<file path="config.mk">
export PLATFORM = ihp-sg13g2
export DESIGN_NAME = alu_rr_sequencer
export DESIGN_NICKNAME = d
export VERILOG_FILES = /design/src/rtl/mini_src_ctrl_pkg.sv /design/src/rtl/alu_rr_wait_timer.sv /design/src/rtl/alu_rr_sequencer.sv
export SDC_FILE = /design/constraint.sdc
export NUM_CORES = 1
export LEC_CHECK = 0
export ABC_AREA = 1
export BUFFER_PORTS_ARGS = -buffer_cell sg13g2_buf_4
export CORE_AREA = 18 18 81 84
export DETAILED_ROUTE_END_ITERATION = 16
export DIE_AREA = 0 0 99 102
export GPL_TIMING_DRIVEN = 0
export HOLD_SLACK_MARGIN = 0.03
export PLACE_DENSITY = 0.75
export SLEW_MARGIN = 30
export SYNTH_ARGS = -nofsm -noshare
export SYNTH_HDL_FRONTEND = slang
export SYNTH_HIERARCHICAL = 1
export SYNTH_SLANG_ARGS = --single-unit
</file>
<file path="constraint.sdc">
create_clock -name clock -period 1.16 [get_ports clock]
set_input_delay 0.116 -clock clock [delete_from_list [all_inputs] [get_ports clock]]
set_output_delay 0.116 -clock clock [all_outputs]
set_load 0.005 [all_outputs]
</file>
<file path="src/rtl/mini_src_ctrl_pkg.sv">
// Shared control definitions for the Mini SRC register-to-register sequencer.
// ALU_RR_MULDIV_EN adds MUL/DIV decode and the T6 (HI write) state.
package mini_src_ctrl_pkg;

`ifdef ALU_RR_MULDIV_EN
    typedef enum logic [2:0] {
        ST_IDLE = 3'd0,
        ST_T0   = 3'd1,
        ST_T1   = 3'd2,
        ST_T2   = 3'd3,
        ST_T3   = 3'd4,
        ST_T4   = 3'd5,
        ST_T5   = 3'd6,
        ST_T6   = 3'd7
    } state_t;
`else
    typedef enum logic [2:0] {
        ST_IDLE = 3'd0,
        ST_T0   = 3'd1,
        ST_T1   = 3'd2,
        ST_T2   = 3'd3,
        ST_T3   = 3'd4,
        ST_T4   = 3'd5,
        ST_T5   = 3'd6
    } state_t;
`endif

    localparam logic [4:0] BUS_HI  = 5'd16;
    localparam logic [4:0] BUS_LO  = 5'd17;
    localparam logic [4:0] BUS_ZHI = 5'd18;
    localparam logic [4:0] BUS_ZLO = 5'd19;
    localparam logic [4:0] BUS_PC  = 5'd20;
    localparam logic [4:0] BUS_MDR = 5'd21;

    localparam logic [4:0] OP_ADD  = 5'd3;
    localparam logic [4:0] OP_SUB  = 5'd5;
    localparam logic [4:0] OP_LAST = 5'd12;
    localparam logic [4:0] OP_MUL  = 5'd15;
    localparam logic [4:0] OP_DIV  = 5'd16;

    typedef struct packed {
        logic       legal;
        logic [3:0] op;
    } alu_dec_t;

    // Plain ALU opcodes map to opcode-1; MUL/DIV land on 14/15 by the same rule.
    function automatic alu_dec_t decode_alu_op(input logic [4:0] opcode);
        alu_dec_t d;
        d.legal = 1'b0;
        d.op    = 4'd0;
        case (opcode) inside
            [OP_ADD:OP_LAST]: begin
                d.legal = 1'b1;
                d.op    = 4'(opcode - 5'd1);
            end
`ifdef ALU_RR_MULDIV_EN
            OP_MUL, OP_DIV: begin
                d.legal = 1'b1;
                d.op    = 4'(opcode - 5'd1);
            end
`endif
            default: begin
                d.legal = 1'b0;
                d.op    = 4'd0;
            end
        endcase
        return d;
    endfunction

endpackage

</file>
<file path="src/rtl/alu_rr_wait_timer.sv">
// T1 memory-wait counter: counts T1 cycles without mem_ready and flags the timeout.
module alu_rr_wait_timer #(
    parameter int MEM_TIMEOUT = 15
) (
    input  logic clk_i,
    input  logic clr_i,
    input  logic in_t1_i,
    input  logic mem_ready_i,
    output logic first_o,
    output logic timeout_o
);
    localparam int CW = 8;

    logic [CW-1:0] cnt_q;
    logic [CW-1:0] cnt_d;

    // Outside T1 the counter sits at zero, so every T1 entry starts a fresh count.
    always_comb begin
        cnt_d = cnt_q;
        if (!in_t1_i) begin
            cnt_d = '0;
        end else if (!mem_ready_i && !timeout_o) begin
            cnt_d = cnt_q + 8'd1;
        end else begin
            cnt_d = cnt_q;
        end
    end

    // Counter register.
    always_ff @(posedge clk_i or posedge clr_i) begin
        if (clr_i) begin
            cnt_q <= '0;
        end else begin
            cnt_q <= cnt_d;
        end
    end

    assign first_o   = (cnt_q == 8'd0);
    assign timeout_o = (cnt_q == CW'(MEM_TIMEOUT));

endmodule

</file>
<file path="src/rtl/alu_rr_sequencer.sv">
// Mini SRC register-to-register ALU control sequencer (fetch T0-T2, execute T3-T5/T6).
// Define ALU_RR_MULDIV_EN to enable MUL/DIV with the LO/HI write-back states.
module alu_rr_sequencer
    import mini_src_ctrl_pkg::*;
#(
    parameter int GP_AW       = 4,
    parameter int BUS_SEL_W   = 5,
    parameter int ALU_OP_W    = 4,
    parameter int MEM_TIMEOUT = 15
) (
    input  logic                 clock,
    input  logic                 clear,
    input  logic                 start,
    input  logic                 mem_ready,
    input  logic [31:0]          ir,
    output logic [BUS_SEL_W-1:0] bus_sel,
    output logic [GP_AW-1:0]     gp_addr,
    output logic                 e_PC,
    output logic                 e_IR,
    output logic                 e_Y,
    output logic                 e_Z,
    output logic                 e_HI,
    output logic                 e_LO,
    output logic                 e_MDR,
    output logic                 e_MAR,
    output logic                 e_GP,
    output logic                 inc_pc,
    output logic                 mdr_read,
    output logic [ALU_OP_W-1:0]  alu_op,
    output logic                 busy,
    output logic                 done,
    output logic                 illegal,
    output logic                 fault
);
    state_t state_q;
    state_t state_d;

    logic [4:0] opcode_s;
    logic [3:0] ra_s;
    logic [3:0] rb_s;
    logic [3:0] rc_s;
    alu_dec_t   dec_s;
    logic       muldiv_s;
    logic       first_s;
    logic       timeout_s;
    logic       unused_s;

    logic [4:0] bus_sel_s;
    logic [3:0] gp_addr_s;
    logic [3:0] alu_op_s;
    logic       e_pc_s, e_ir_s, e_y_s, e_z_s, e_hi_s, e_lo_s;
    logic       e_mdr_s, e_mar_s, e_gp_s, inc_pc_s, mdr_read_s;
    logic       busy_s, done_s, illegal_s, fault_s;

    assign opcode_s = ir[31:27];
    assign ra_s     = ir[26:23];
    assign rb_s     = ir[22:19];
    assign rc_s     = ir[18:15];
    assign unused_s = ^ir[14:0];
    assign dec_s    = decode_alu_op(opcode_s);

`ifdef ALU_RR_MULDIV_EN
    assign muldiv_s = (opcode_s == OP_MUL) || (opcode_s == OP_DIV);
`else
    assign muldiv_s = 1'b0;
`endif

    alu_rr_wait_timer #(
        .MEM_TIMEOUT (MEM_TIMEOUT)
    ) u_wait_timer (
        .clk_i       (clock),
        .clr_i       (clear),
        .in_t1_i     (state_q == ST_T1),
        .mem_ready_i (mem_ready),
        .first_o     (first_s),
        .timeout_o   (timeout_s)
    );

    // State register; clear drops straight to IDLE so no enable survives it.
    always_ff @(posedge clock or posedge clear) begin
        if (clear) begin
            state_q <= ST_IDLE;
        end else begin
            state_q <= state_d;
        end
    end

    // Next-state logic.
    always_comb begin
        state_d = state_q;
        case (state_q)
            ST_IDLE: begin
                if (start) state_d = ST_T0;
                else       state_d = ST_IDLE;
            end
            ST_T0: state_d = ST_T1;
            ST_T1: begin
                // mem_ready takes priority over a timeout hit in the same cycle
                if (mem_ready)      state_d = ST_T2;
                else if (timeout_s) state_d = ST_IDLE;
                else                state_d = ST_T1;
            end
            ST_T2: state_d = ST_T3;
            ST_T3: begin
                if (dec_s.legal) state_d = ST_T4;
                else             state_d = ST_IDLE;
            end
            ST_T4: state_d = ST_T5;
            ST_T5: begin
`ifdef ALU_RR_MULDIV_EN
                if (muldiv_s)   state_d = ST_T6;
                else if (start) state_d = ST_T0;
                else            state_d = ST_IDLE;
`else
                if (start) state_d = ST_T0;
                else       state_d = ST_IDLE;
`endif
            end
`ifdef ALU_RR_MULDIV_EN
            ST_T6: begin
                if (start) state_d = ST_T0;
                else       state_d = ST_IDLE;
            end
`endif
            default: state_d = ST_IDLE;
        endcase
    end

    // Output decode from the state register (plus IR fields and the wait timer).
    always_comb begin
        bus_sel_s  = 5'd0;
        gp_addr_s  = 4'd0;
        alu_op_s   = 4'd0;
        e_pc_s     = 1'b0;
        e_ir_s     = 1'b0;
        e_y_s      = 1'b0;
        e_z_s      = 1'b0;
        e_hi_s     = 1'b0;
        e_lo_s     = 1'b0;
        e_mdr_s    = 1'b0;
        e_mar_s    = 1'b0;
        e_gp_s     = 1'b0;
        inc_pc_s   = 1'b0;
        mdr_read_s = 1'b0;
        busy_s     = 1'b1;
        done_s     = 1'b0;
        illegal_s  = 1'b0;
        fault_s    = 1'b0;
        case (state_q)
            ST_IDLE: busy_s = 1'b0;
            ST_T0: begin
                bus_sel_s = BUS_PC;
                e_mar_s   = 1'b1;
                inc_pc_s  = 1'b1;
                e_z_s     = 1'b1;
            end
            ST_T1: begin
                bus_sel_s  = BUS_ZLO;
                e_pc_s     = first_s;
                mdr_read_s = 1'b1;
                e_mdr_s    = 1'b1;
                fault_s    = timeout_s & ~mem_ready;
            end
            ST_T2: begin
                bus_sel_s = BUS_MDR;
                e_ir_s    = 1'b1;
            end
            ST_T3: begin
                if (dec_s.legal) begin
                    bus_sel_s = {1'b0, rb_s};
                    e_y_s     = 1'b1;
                end else begin
                    illegal_s = 1'b1;
                end
            end
            ST_T4: begin
                bus_sel_s = {1'b0, rc_s};
                alu_op_s  = dec_s.op;
                e_z_s     = 1'b1;
            end
            ST_T5: begin
                bus_sel_s = BUS_ZLO;
                if (muldiv_s) begin
                    e_lo_s = 1'b1;
                end else begin
                    gp_addr_s = ra_s;
                    e_gp_s    = 1'b1;
                    done_s    = 1'b1;
                end
            end
`ifdef ALU_RR_MULDIV_EN
            ST_T6: begin
                bus_sel_s = BUS_ZHI;
                e_hi_s    = 1'b1;
                done_s    = 1'b1;
            end
`endif
            default: busy_s = 1'b0;
        endcase
    end

    assign bus_sel  = BUS_SEL_W'(bus_sel_s);
    assign gp_addr  = GP_AW'(gp_addr_s);
    assign alu_op   = ALU_OP_W'(alu_op_s);
    assign e_PC     = e_pc_s;
    assign e_IR     = e_ir_s;
    assign e_Y      = e_y_s;
    assign e_Z      = e_z_s;
    assign e_HI     = e_hi_s;
    assign e_LO     = e_lo_s;
    assign e_MDR    = e_mdr_s;
    assign e_MAR    = e_mar_s;
    assign e_GP     = e_gp_s;
    assign inc_pc   = inc_pc_s;
    assign mdr_read = mdr_read_s;
    assign busy     = busy_s;
    assign done     = done_s;
    assign illegal  = illegal_s;
    assign fault    = fault_s;

endmodule

</file>
==> results of run 1 <==
## tightest hold or removal path, cell delays in order
cell,delay (ns)
buf_4,0.06
nand2_1,0.04
nand3_1,0.07
## stage by stage
stage | worst slack (ns) | TNS, ns | util | total power, mW | cell area, um^2
floorplan | 0.192 | 0 | - | 0.938 | 1620
global placement | -0.0696 | -0.164 | 0.571 | 1.33 | 2290
detailed placement | 0.00964 | 0 | 0.576 | 1.36 | 2310
CTS | -0.00690 | -0.00690 | 0.592 | 1.52 | 2370
global route | -0.0551 | -0.0551 | 0.611 | 1.66 | 2450
finish | 0.0311 | 0 | 0.611 | 1.55 | 2450
## final cells by class
class	count	area (um^2)
buffer	5	36.3
clock buffer	3	27.2
clock inverter	1	5.44
fill	231	1560
inverter	27	158
multi-input combinational	99	902
sequential	11	552
tie	2	14.5
timing repair buffer	57	757
## synthesized netlist by cell type, types with 2 or more instances
library cell,n
inv_1,26
nand2_1,26
nor2_1,15
dfrbpq_1,11
nand3_1,11
nor2b_1,10
a21oi_1,8
nand2_2,7
buf_1,5
o21ai_1,5
nor2_2,4
nor3_1,4
nor3_2,3
a22oi_1,2
nand4_1,2
## repair_timing
action | CTS | global route
endpoints found under the setup margin | 7 | 21
hold buffers | 0 | 0
pin swaps | 0 | 3
gates resized for setup | 6 | 13
gates cloned | 0 | 0
setup buffers | 2 | 6
## final timing paths
path | cells past startpoint | end | startpoint
min in group asynchronous | 2 | state_q[2] | clear
worst min register to register | 2 | u_wait_timer/cnt_q[3] | u_wait_timer/cnt_q[3]
worst max register to register | 7 | u_wait_timer/cnt_q[3] | state_q[1]
max in group asynchronous | 2 | u_wait_timer/cnt_q[7] | clear
worst min-delay path | 3 | state_q[0] | mem_ready
worst max-delay path | 7 | fault | u_wait_timer/cnt_q[0]
## power groups by stage
stage,sequential (mW),clock (mW),combinational (mW)
after floorplan,0.648,0,0.290
after global placement,0.659,0,0.668
after detailed placement,0.642,0,0.714
after CTS,0.634,0.141,0.748
after global routing,0.650,0.155,0.854
final,0.645,0.139,0.770
## cells by family after synthesis
kind of cell              share of synthesized area
AOI/OAI and AO/OA                            0.0865
xor gates and xnor gates                    0.00899
buffers and inverters                         0.117
DFF                                           0.334
other                                       0.00449
and+or+nand+nor                               0.449
## state kept, by name, indices dropped and copies added, names as in the netlist
name	cells
u_wait_timer/cnt_q	8
state_q	3
## layer usage
metal,vias up,GRT usage
Metal4,0,0
Metal3,33,0.0814
Metal5,-,0
Metal1,577,-
Metal2,468,0.149
==> flow_summary.ini, run 1 <==
[die]
total_number_of_tap_cells = 0
placement_rows = 17
fp.coreArea_um2 = 4010
total_die_area_um2 = 10100
floorplan.io_pins = 64
chipWidth_um = 99
chipHeight_um = 102
effective_utilization_at_floorplan = 0.403

[setup_path]
cells_along_the_critical_path = nand2_2, nor2_2, nand2_2, inv_1, nor2b_2, nor2b_2, buf_4
setup.worst_path.class = reg2out
timing.critical_path.max_delay_family = simple AND/OR/NAND/NOR gates
crit_buf_inv = 2
max_stage_delay_ns = 0.23
setup.worst_path.end_class = output port
critical_path_required_ns = 1.04
ff2ff_setup_slack_ns = 0.13
start_kind = flop
critical_path_at_ns = 1.01
timing.critical_path.slowest_stage_cell = dfrbpq_2
path_max_fanout = 5

[routing]
metal2_wl_um = 2300
initialDrtViolationCount = 70
metal4_routed_length_um = 116
totalWireLength_um = 4280
remaining_drc_errors = 0
highest-signal-layer = Metal4
first_pass_iters = 4
routed_wire_length_per_instance_um = 20.9
antenna_left = 0
metal3WireLength_um = 1860
post_drt_via_cell_ratio = 5.26
detailroute.via_count = 1078

[timing]
finalCriticalPeriod_ns = 1.13
worst_slew_pin_slew_ns = 0.225
final-max-slew-violation-count = 0
fanout_violations = 0
timing.fmax_mhz = 886
finalHoldWorstSlack_ns = 0.151
slew_headroom = 0.910
rsz0062_at_grt = yes
final-setup-viol-count = 0
fin_crit_sh = 0.973
final-hold-violation-count = 0
final_setup_skew_ns = 0.00346

[power]
max-vdd-ir-drop_v = 0.00681
pwr_density_cell_nw_per_um2 = 634
p_comb_frac = 0.496
power.clock.fraction = 0.089
power.internal_mw = 1.07
share_seq_of_total_power = 0.415
leakagePower_nw = 113
power.share.switching = 0.309
p_sw_mw = 0.481

[yosys]
synth_area_um2 = 1610
netlist.area_leader.share = 0.334
syn-instance-count = 143
syn-mean-instance-area_um2 = 11.3
yosys_warnings = 4
portion_of_the_post_synthesis_area_used_by_sequential_elements = 0.334
netlist_cell_types = 19
synth.top_cells.by_area = dfrbpq_1 (33%), nand2_1 (12%), inv_1 (8.8%)
netlist.top_cell.by_area = dfrbpq_1
synth_seq_cells = 11
ys_dominant_reg_cell = dfrbpq_1

[clock_tree]
clk_pin_slew_worst_paths_ns = 0.07
clk-insertion-delay-late_ns = 0.17
cts_inserted_buffers = 3
clk_root_buffer_cell = buf_2
cts_num_sinks = 11
tritoncts = built
clk_path_buf_depth = 2
cts.htree.levels = 1

[finish]
final_layout_size_suffix_gt1_frac = 0.400
area_growth_pct = 51.8
nets = 242
finalNonFillerCells = 205
diodes = 0
final_cell_mix = buf_4 (47), nand2_1 (25), inv_1 (24), buf_1 (14), nor2_1 (13)
most_common_cell_after_layout_fill_and_taps_aside = buf_4

[grt]
grt_start_max_net_pins = 9
first_global_vias = 975
gr-total-overflow = 0
wire_length_of_the_first_global_routing_pass_um = 6290
globalRouteTotalUtil = 0.0558
antenna_violations_before_repair = 0

[placed_design]
placed_cells = 193
detailedPlacementHpwl_um = 3570
gpl.final_weighted_congestion = 0.460
port_buffers = 46

[status]
outcome = complete, no violations

[worst_hold_path]
min-delay-path-class = in2reg

[flow_run]
max_cap_viol_count = 0
No activity file was read; power rests on OpenSTA's default activity.
==> inputs of run 2 (changes only) <==
==> constraint.sdc (replaced) <==
create_clock -name clock -period 1.16 [get_ports clock]
set_input_delay 0.058 -clock clock [delete_from_list [all_inputs] [get_ports clock]]
set_output_delay 0.058 -clock clock [all_outputs]
set_load 0.005 [all_outputs]
==> run 2 against run 1 <==
  * Via count fell by 2.7%
  * Final cell count fell by 0.98%
  * Cell area fell by 1.0%
  * Worst setup slack improved by 0.062 ns
  * Non-clock buffer count fell by 2
  * First-iteration DRC count rose by 13%
  * Worst hold slack got worse by 0.055 ns
  * Clock power barely moved
  * Critical path type unchanged
==> flow_summary.ini, run 2 (synthesized netlist as in run 1, its figures left out) <==
[status]
outcome = complete, no violations

[grt]
first_global_vias = 972
wire_length_of_the_first_global_routing_pass_um = 6260
grt_start_max_net_pins = 9
globalRouteTotalUtil = 0.0556
antenna_violations_before_repair = 0
gr-total-overflow = 0

[die]
effective_utilization_at_floorplan = 0.403
chipWidth_um = 99
placement_rows = 17
total_die_area_um2 = 10100
total_number_of_tap_cells = 0
floorplan.io_pins = 64
chipHeight_um = 102
fp.coreArea_um2 = 4010

[worst_hold_path]
min-delay-path-class = in2reg

[power]
pwr_density_cell_nw_per_um2 = 631
power.clock.fraction = 0.090
power.share.switching = 0.305
share_seq_of_total_power = 0.416
p_sw_mw = 0.467
leakagePower_nw = 116
post-layout-total-power_mw = 1.53
power.internal_mw = 1.06
p_comb_frac = 0.493
max-vdd-ir-drop_v = 0.00541

[routing]
first_pass_iters = 4
initialDrtViolationCount = 79
totalWireLength_um = 4160
remaining_drc_errors = 0
detailroute.via_count = 1049
routed_wire_length_per_instance_um = 20.5
post_drt_via_cell_ratio = 5.17
antenna_left = 0

[timing]
finalCriticalPeriod_ns = 1.07
timing.fmax_mhz = 937
final-max-slew-violation-count = 0
fin_ws_ns = 0.0930
rsz0062_at_grt = no
fin_crit_sh = 0.920
final-hold-violation-count = 0
fanout_violations = 0
final-setup-viol-count = 0
worst_slew_pin_slew_ns = 0.222
slew_headroom = 0.911
final_setup_skew_ns = 0.000793
fin_setup_tns_ns = 0

[clock_tree]
clk-insertion-delay-late_ns = 0.17
cts_inserted_buffers = 3
tritoncts = built
cts_num_sinks = 11
clk_path_buf_depth = 2
holdBufCountCts = 0
clk_root_buffer_cell = buf_2
cts.htree.levels = 1
clk_pin_slew_worst_paths_ns = 0.07

[finish]
final_area_um2 = 2430
most_common_cell_after_layout_fill_and_taps_aside = buf_4
final_layout_size_suffix_gt1_frac = 0.379
post-route-util = 0.605
final_cell_mix = buf_4 (47), inv_1 (27), nand2_1 (25), nor2_1 (14)
regMostFlops = u_wait_timer/cnt_q
nets = 240
diodes = 0
largest_registers = u_wait_timer/cnt_q (8), state_q (3)
largest_register_ffs = 8
area_growth_pct = 50.2

[setup_path]
setup.worst_path.class = reg2out
critical_path_required_ns = 1.10
cells_along_the_critical_path = nand2_2, nor2_2, nand2_2, inv_1, nor2b_2, nor2b_2, buf_4
critical_path_at_ns = 1.01
timing.critical_path.slowest_stage_cell = dfrbpq_2
setup.worst_path.end_class = output port
max_stage_delay_ns = 0.23
path_max_fanout = 5
timing.critical_path.max_delay_family = simple AND/OR/NAND/NOR gates
crit_buf_inv = 2
start_kind = flop

[placed_design]
detailedPlacementHpwl_um = 3570
gpl.final_weighted_congestion = 0.460
dpl_cell_area_um2 = 2310
port_buffers = 46
place_ws_ns = 0.0527

[flow_run]
max_cap_viol_count = 0
[run 2: cell types whose count changed in the layout (fill, tap and decap cells not counted), sizes merged]
cell and change:
buf -2
[run 2: tightest hold or removal path, delay by kind of cell]
| kind | cells | cell delay (ns) |
|---|---|---|
| buffers and inverters | 1 | 0.06 |
| and+or+nand+nor | 2 | 0.11 |
[run 2: what timing repair did]
action	in CTS	in global routing
gates resized for setup	2	11
pin swaps	0	2
endpoints found under the hold margin	0	0
setup buffers	2	4
endpoints found under the setup margin	7	10
[run 2: cell type report]
| cell class | count | area (um^2) |
|---|---|---|
| Timing Repair Buffer | 55 | 744 |
| Tie cell | 2 | 14.5 |
| Clock inverter | 1 | 5.44 |
| Inverter | 27 | 152 |
| Fill cell | 228 | 1580 |
| Multi-Input combinational cell | 99 | 898 |
| Buffer | 5 | 36.3 |
| Clock buffer | 3 | 27.2 |
| Sequential cell | 11 | 548 |
[run 2: final timing paths]
kind                                  startpoint               endpoint  slack, ns  depth (start not counted)
min reg2reg                u_wait_timer/cnt_q[3]  u_wait_timer/cnt_q[3]       0.33                          2
max reg2reg                           state_q[1]  u_wait_timer/cnt_q[3]       0.16                          7
min in group asynchronous                  clear             state_q[2]       0.14                          2
min                                    mem_ready             state_q[0]        0.1                          3
max in group asynchronous                  clear  u_wait_timer/cnt_q[7]       0.86                          2
max                        u_wait_timer/cnt_q[0]                  fault       0.09                          7
[run 2: stage by stage]
step / std cells / hold WS, ns
after global placement: 190 / 0.272
after CTS: 199 / 0.0914
after detailed placement: 193 / 0.275
final: 203 / 0.0953
after floorplan: 144 / 0.143
after global routing: 203 / 0.110
[run 2: layer usage]
layer   routed length (um)  track usage  up-vias
Metal5                   0            0        -
Metal4                 151            0        0
Metal3                1850       0.0810       31
Metal2                2160        0.148      446
Metal1                   -            -      572
[run 2: power groups by stage]
| stage | combinational [mW] | sequential, mW | clock [mW] |
|---|---|---|---|
| finish | 0.755 | 0.638 | 0.138 |
| global route | 0.842 | 0.643 | 0.155 |
| CTS | 0.743 | 0.631 | 0.141 |
| detailed placement | 0.714 | 0.642 | 0 |
| global placement | 0.668 | 0.659 | 0 |
| floorplan | 0.290 | 0.648 | 0 |
==> inputs of run 3 (changes only) <==
==> constraint.sdc (replaced) <==
create_clock -name clock -period 1.2 [get_ports clock]
set_input_delay 0.06 -clock clock [delete_from_list [all_inputs] [get_ports clock]]
set_output_delay 0.06 -clock clock [all_outputs]
set_load 0.005 [all_outputs]
==> run 3 against run 2 <==
  * Utilization fell by 0.81 points
  * Flip-flop and latch count did not move
  * Cell area fell by 1.3%
  * Sequential share of layout area rose by 0.16 points
  * Critical endpoint unchanged
  * Largest power group unchanged
==> flow_summary.ini, run 3 (synthesized netlist as in run 1, its figures left out) <==
[status]
outcome = complete, no violations

[die]
chipHeight_um = 102
total_die_area_um2 = 10100
chipWidth_um = 99
fp.coreArea_um2 = 4010
placement_rows = 17
total_number_of_tap_cells = 0
floorplan.io_pins = 64
effective_utilization_at_floorplan = 0.403

[power]
p_comb_frac = 0.494
power.internal_mw = 1.03
max-vdd-ir-drop_v = 0.00566
power.clock.fraction = 0.091
pwr_density_cell_nw_per_um2 = 619
leakagePower_nw = 116
power.share.switching = 0.306
share_seq_of_total_power = 0.415
p_sw_mw = 0.454

[finish]
post-route-util = 0.597
most_common_cell_after_layout_fill_and_taps_aside = buf_4
nets = 237
diodes = 0
final_layout_size_suffix_gt1_frac = 0.355
final_cell_mix = buf_4 (48), inv_1 (27), nand2_1 (25), nor2_1 (15), nand3_1 (11)
largest_register_ffs = 8
largest_registers = u_wait_timer/cnt_q (8), state_q (3)
finalNonFillerCells = 200
regMostFlops = u_wait_timer/cnt_q
area_growth_pct = 48.2

[placed_design]
placed_cells = 193
place_ws_ns = 0.0927
detailedPlacementHpwl_um = 3570
gpl.final_weighted_congestion = 0.460
port_buffers = 46

[routing]
totalWireLength_um = 4070
first_pass_iters = 4
remaining_drc_errors = 0
initialDrtViolationCount = 65
post_drt_via_cell_ratio = 5.21
routed_wire_length_per_instance_um = 20.4
detailroute.via_count = 1042
antenna_left = 0

[timing]
timing.fmax_mhz = 913
final_setup_skew_ns = 0.00155
finalCriticalPeriod_ns = 1.10
fin_crit_sh = 0.913
final-hold-violation-count = 0
fin_setup_tns_ns = 0
fin_ws_ns = 0.105
final-max-slew-violation-count = 0
final-setup-viol-count = 0
worst_slew_pin_slew_ns = 0.221
slew_headroom = 0.912
rsz0062_at_grt = no
fanout_violations = 0

[clock_tree]
holdBufCountCts = 0
clk-insertion-delay-late_ns = 0.17
cts_num_sinks = 11
clk_pin_slew_worst_paths_ns = 0.07
cts_inserted_buffers = 3
cts.htree.levels = 1
clk_path_buf_depth = 2
tritoncts = built
clk_root_buffer_cell = buf_2

[setup_path]
r2r_cells = 7
path_max_fanout = 5
setup.worst_path.class = reg2out
critical_path_at_ns = 1.04
critical_path_required_ns = 1.14
setup.worst_path.end_class = output port
start_kind = flop

[grt]
antenna_violations_before_repair = 0
gr-total-overflow = 0
grt_util_metal4 = 0
grt_start_max_net_pins = 9
globalRouteTotalUtil = 0.0552
gr-usage-metal2 = 0.146
wire_length_of_the_first_global_routing_pass_um = 6220
first_global_vias = 973
global_route.usage.metal3 = 0.0814
grt_busiest_layer = Metal2

[flow_run]
max_cap_viol_count = 0

[worst_hold_path]
worstHoldPathCells = 3
min-delay-path-class = in2reg
[run 3: cell types whose count changed in the layout (fill, tap and decap cells not counted)]
cell and change:
dfrbpq_2 -2, dfrbpq_1 +2, nor2b_1 +2, buf_4 +1, nor2_2 -1, nor2b_2 -2, buf_2 -2, buf_1 -2
nor2_1 +1
[run 3: power by group through the flow]
stage | clock [mW] | sequential [mW] | combinational [mW]
finish | 0.135 | 0.615 | 0.733
global route | 0.150 | 0.620 | 0.815
CTS | 0.136 | 0.610 | 0.700
detailed placement | 0 | 0.620 | 0.690
global placement | 0 | 0.637 | 0.646
floorplan | 0 | 0.626 | 0.281
[run 3: metal layers]
layer | vias to the layer above | routed length, um
Metal1 | 565 | -
Metal2 | 455 | 2130
Metal3 | 22 | 1860
Metal4 | 0 | 86
Metal5 | - | 0
[run 3: path summary, 6_finish.rpt]
check | end | start | slack (ns)
worst max register to register | u_wait_timer/cnt_q[3] | state_q[1] | 0.16
worst max-delay path | fault | u_wait_timer/cnt_q[2] | 0.10
min in group asynchronous | state_q[2] | clear | 0.14
max in group asynchronous | u_wait_timer/cnt_q[7] | clear | 0.90
worst min register to register | u_wait_timer/cnt_q[3] | u_wait_timer/cnt_q[3] | 0.33
worst min-delay path | state_q[0] | mem_ready | 0.09
[run 3: timing repair]
action,4_1_cts,5_1_grt
setup endpoints to repair,2,6
resized for setup,2,7
pin swaps,0,0
setup buffers,0,3
[run 3: final cells by class]
cell class / instances / area [um^2]
plain buffers: 5 / 36.3
clock buffers: 3 / 27.2
clock inverters: 1 / 5.44
fillers: 234 / 1620
inverters: 27 / 152
multi-input cells: 99 / 887
flip-flops and latches: 11 / 544
tie cells: 2 / 14.5
repair buffers: 52 / 726
[run 3: stage by stage]
stage	hold WS, ns	cell area [um^2]	power [mW]
5_1_grt	0.109	2390	1.58
4_1_cts	0.0934	2350	1.45
3_5_place_dp	0.277	2310	1.31
2_1_floorplan	0.147	1620	0.907
3_3_place_gp	0.274	2290	1.28
6_report	0.0941	2390	1.48
[run 3: worst max-delay path, cell delays in order (launching register included)]
cell,delay (ns)
dfrbpq_1,0.22
nand2_2,0.07
nor2_2,0.12
nand2_2,0.09
inv_1,0.04
nor2b_1,0.11
nor2b_2,0.12
buf_4,0.09
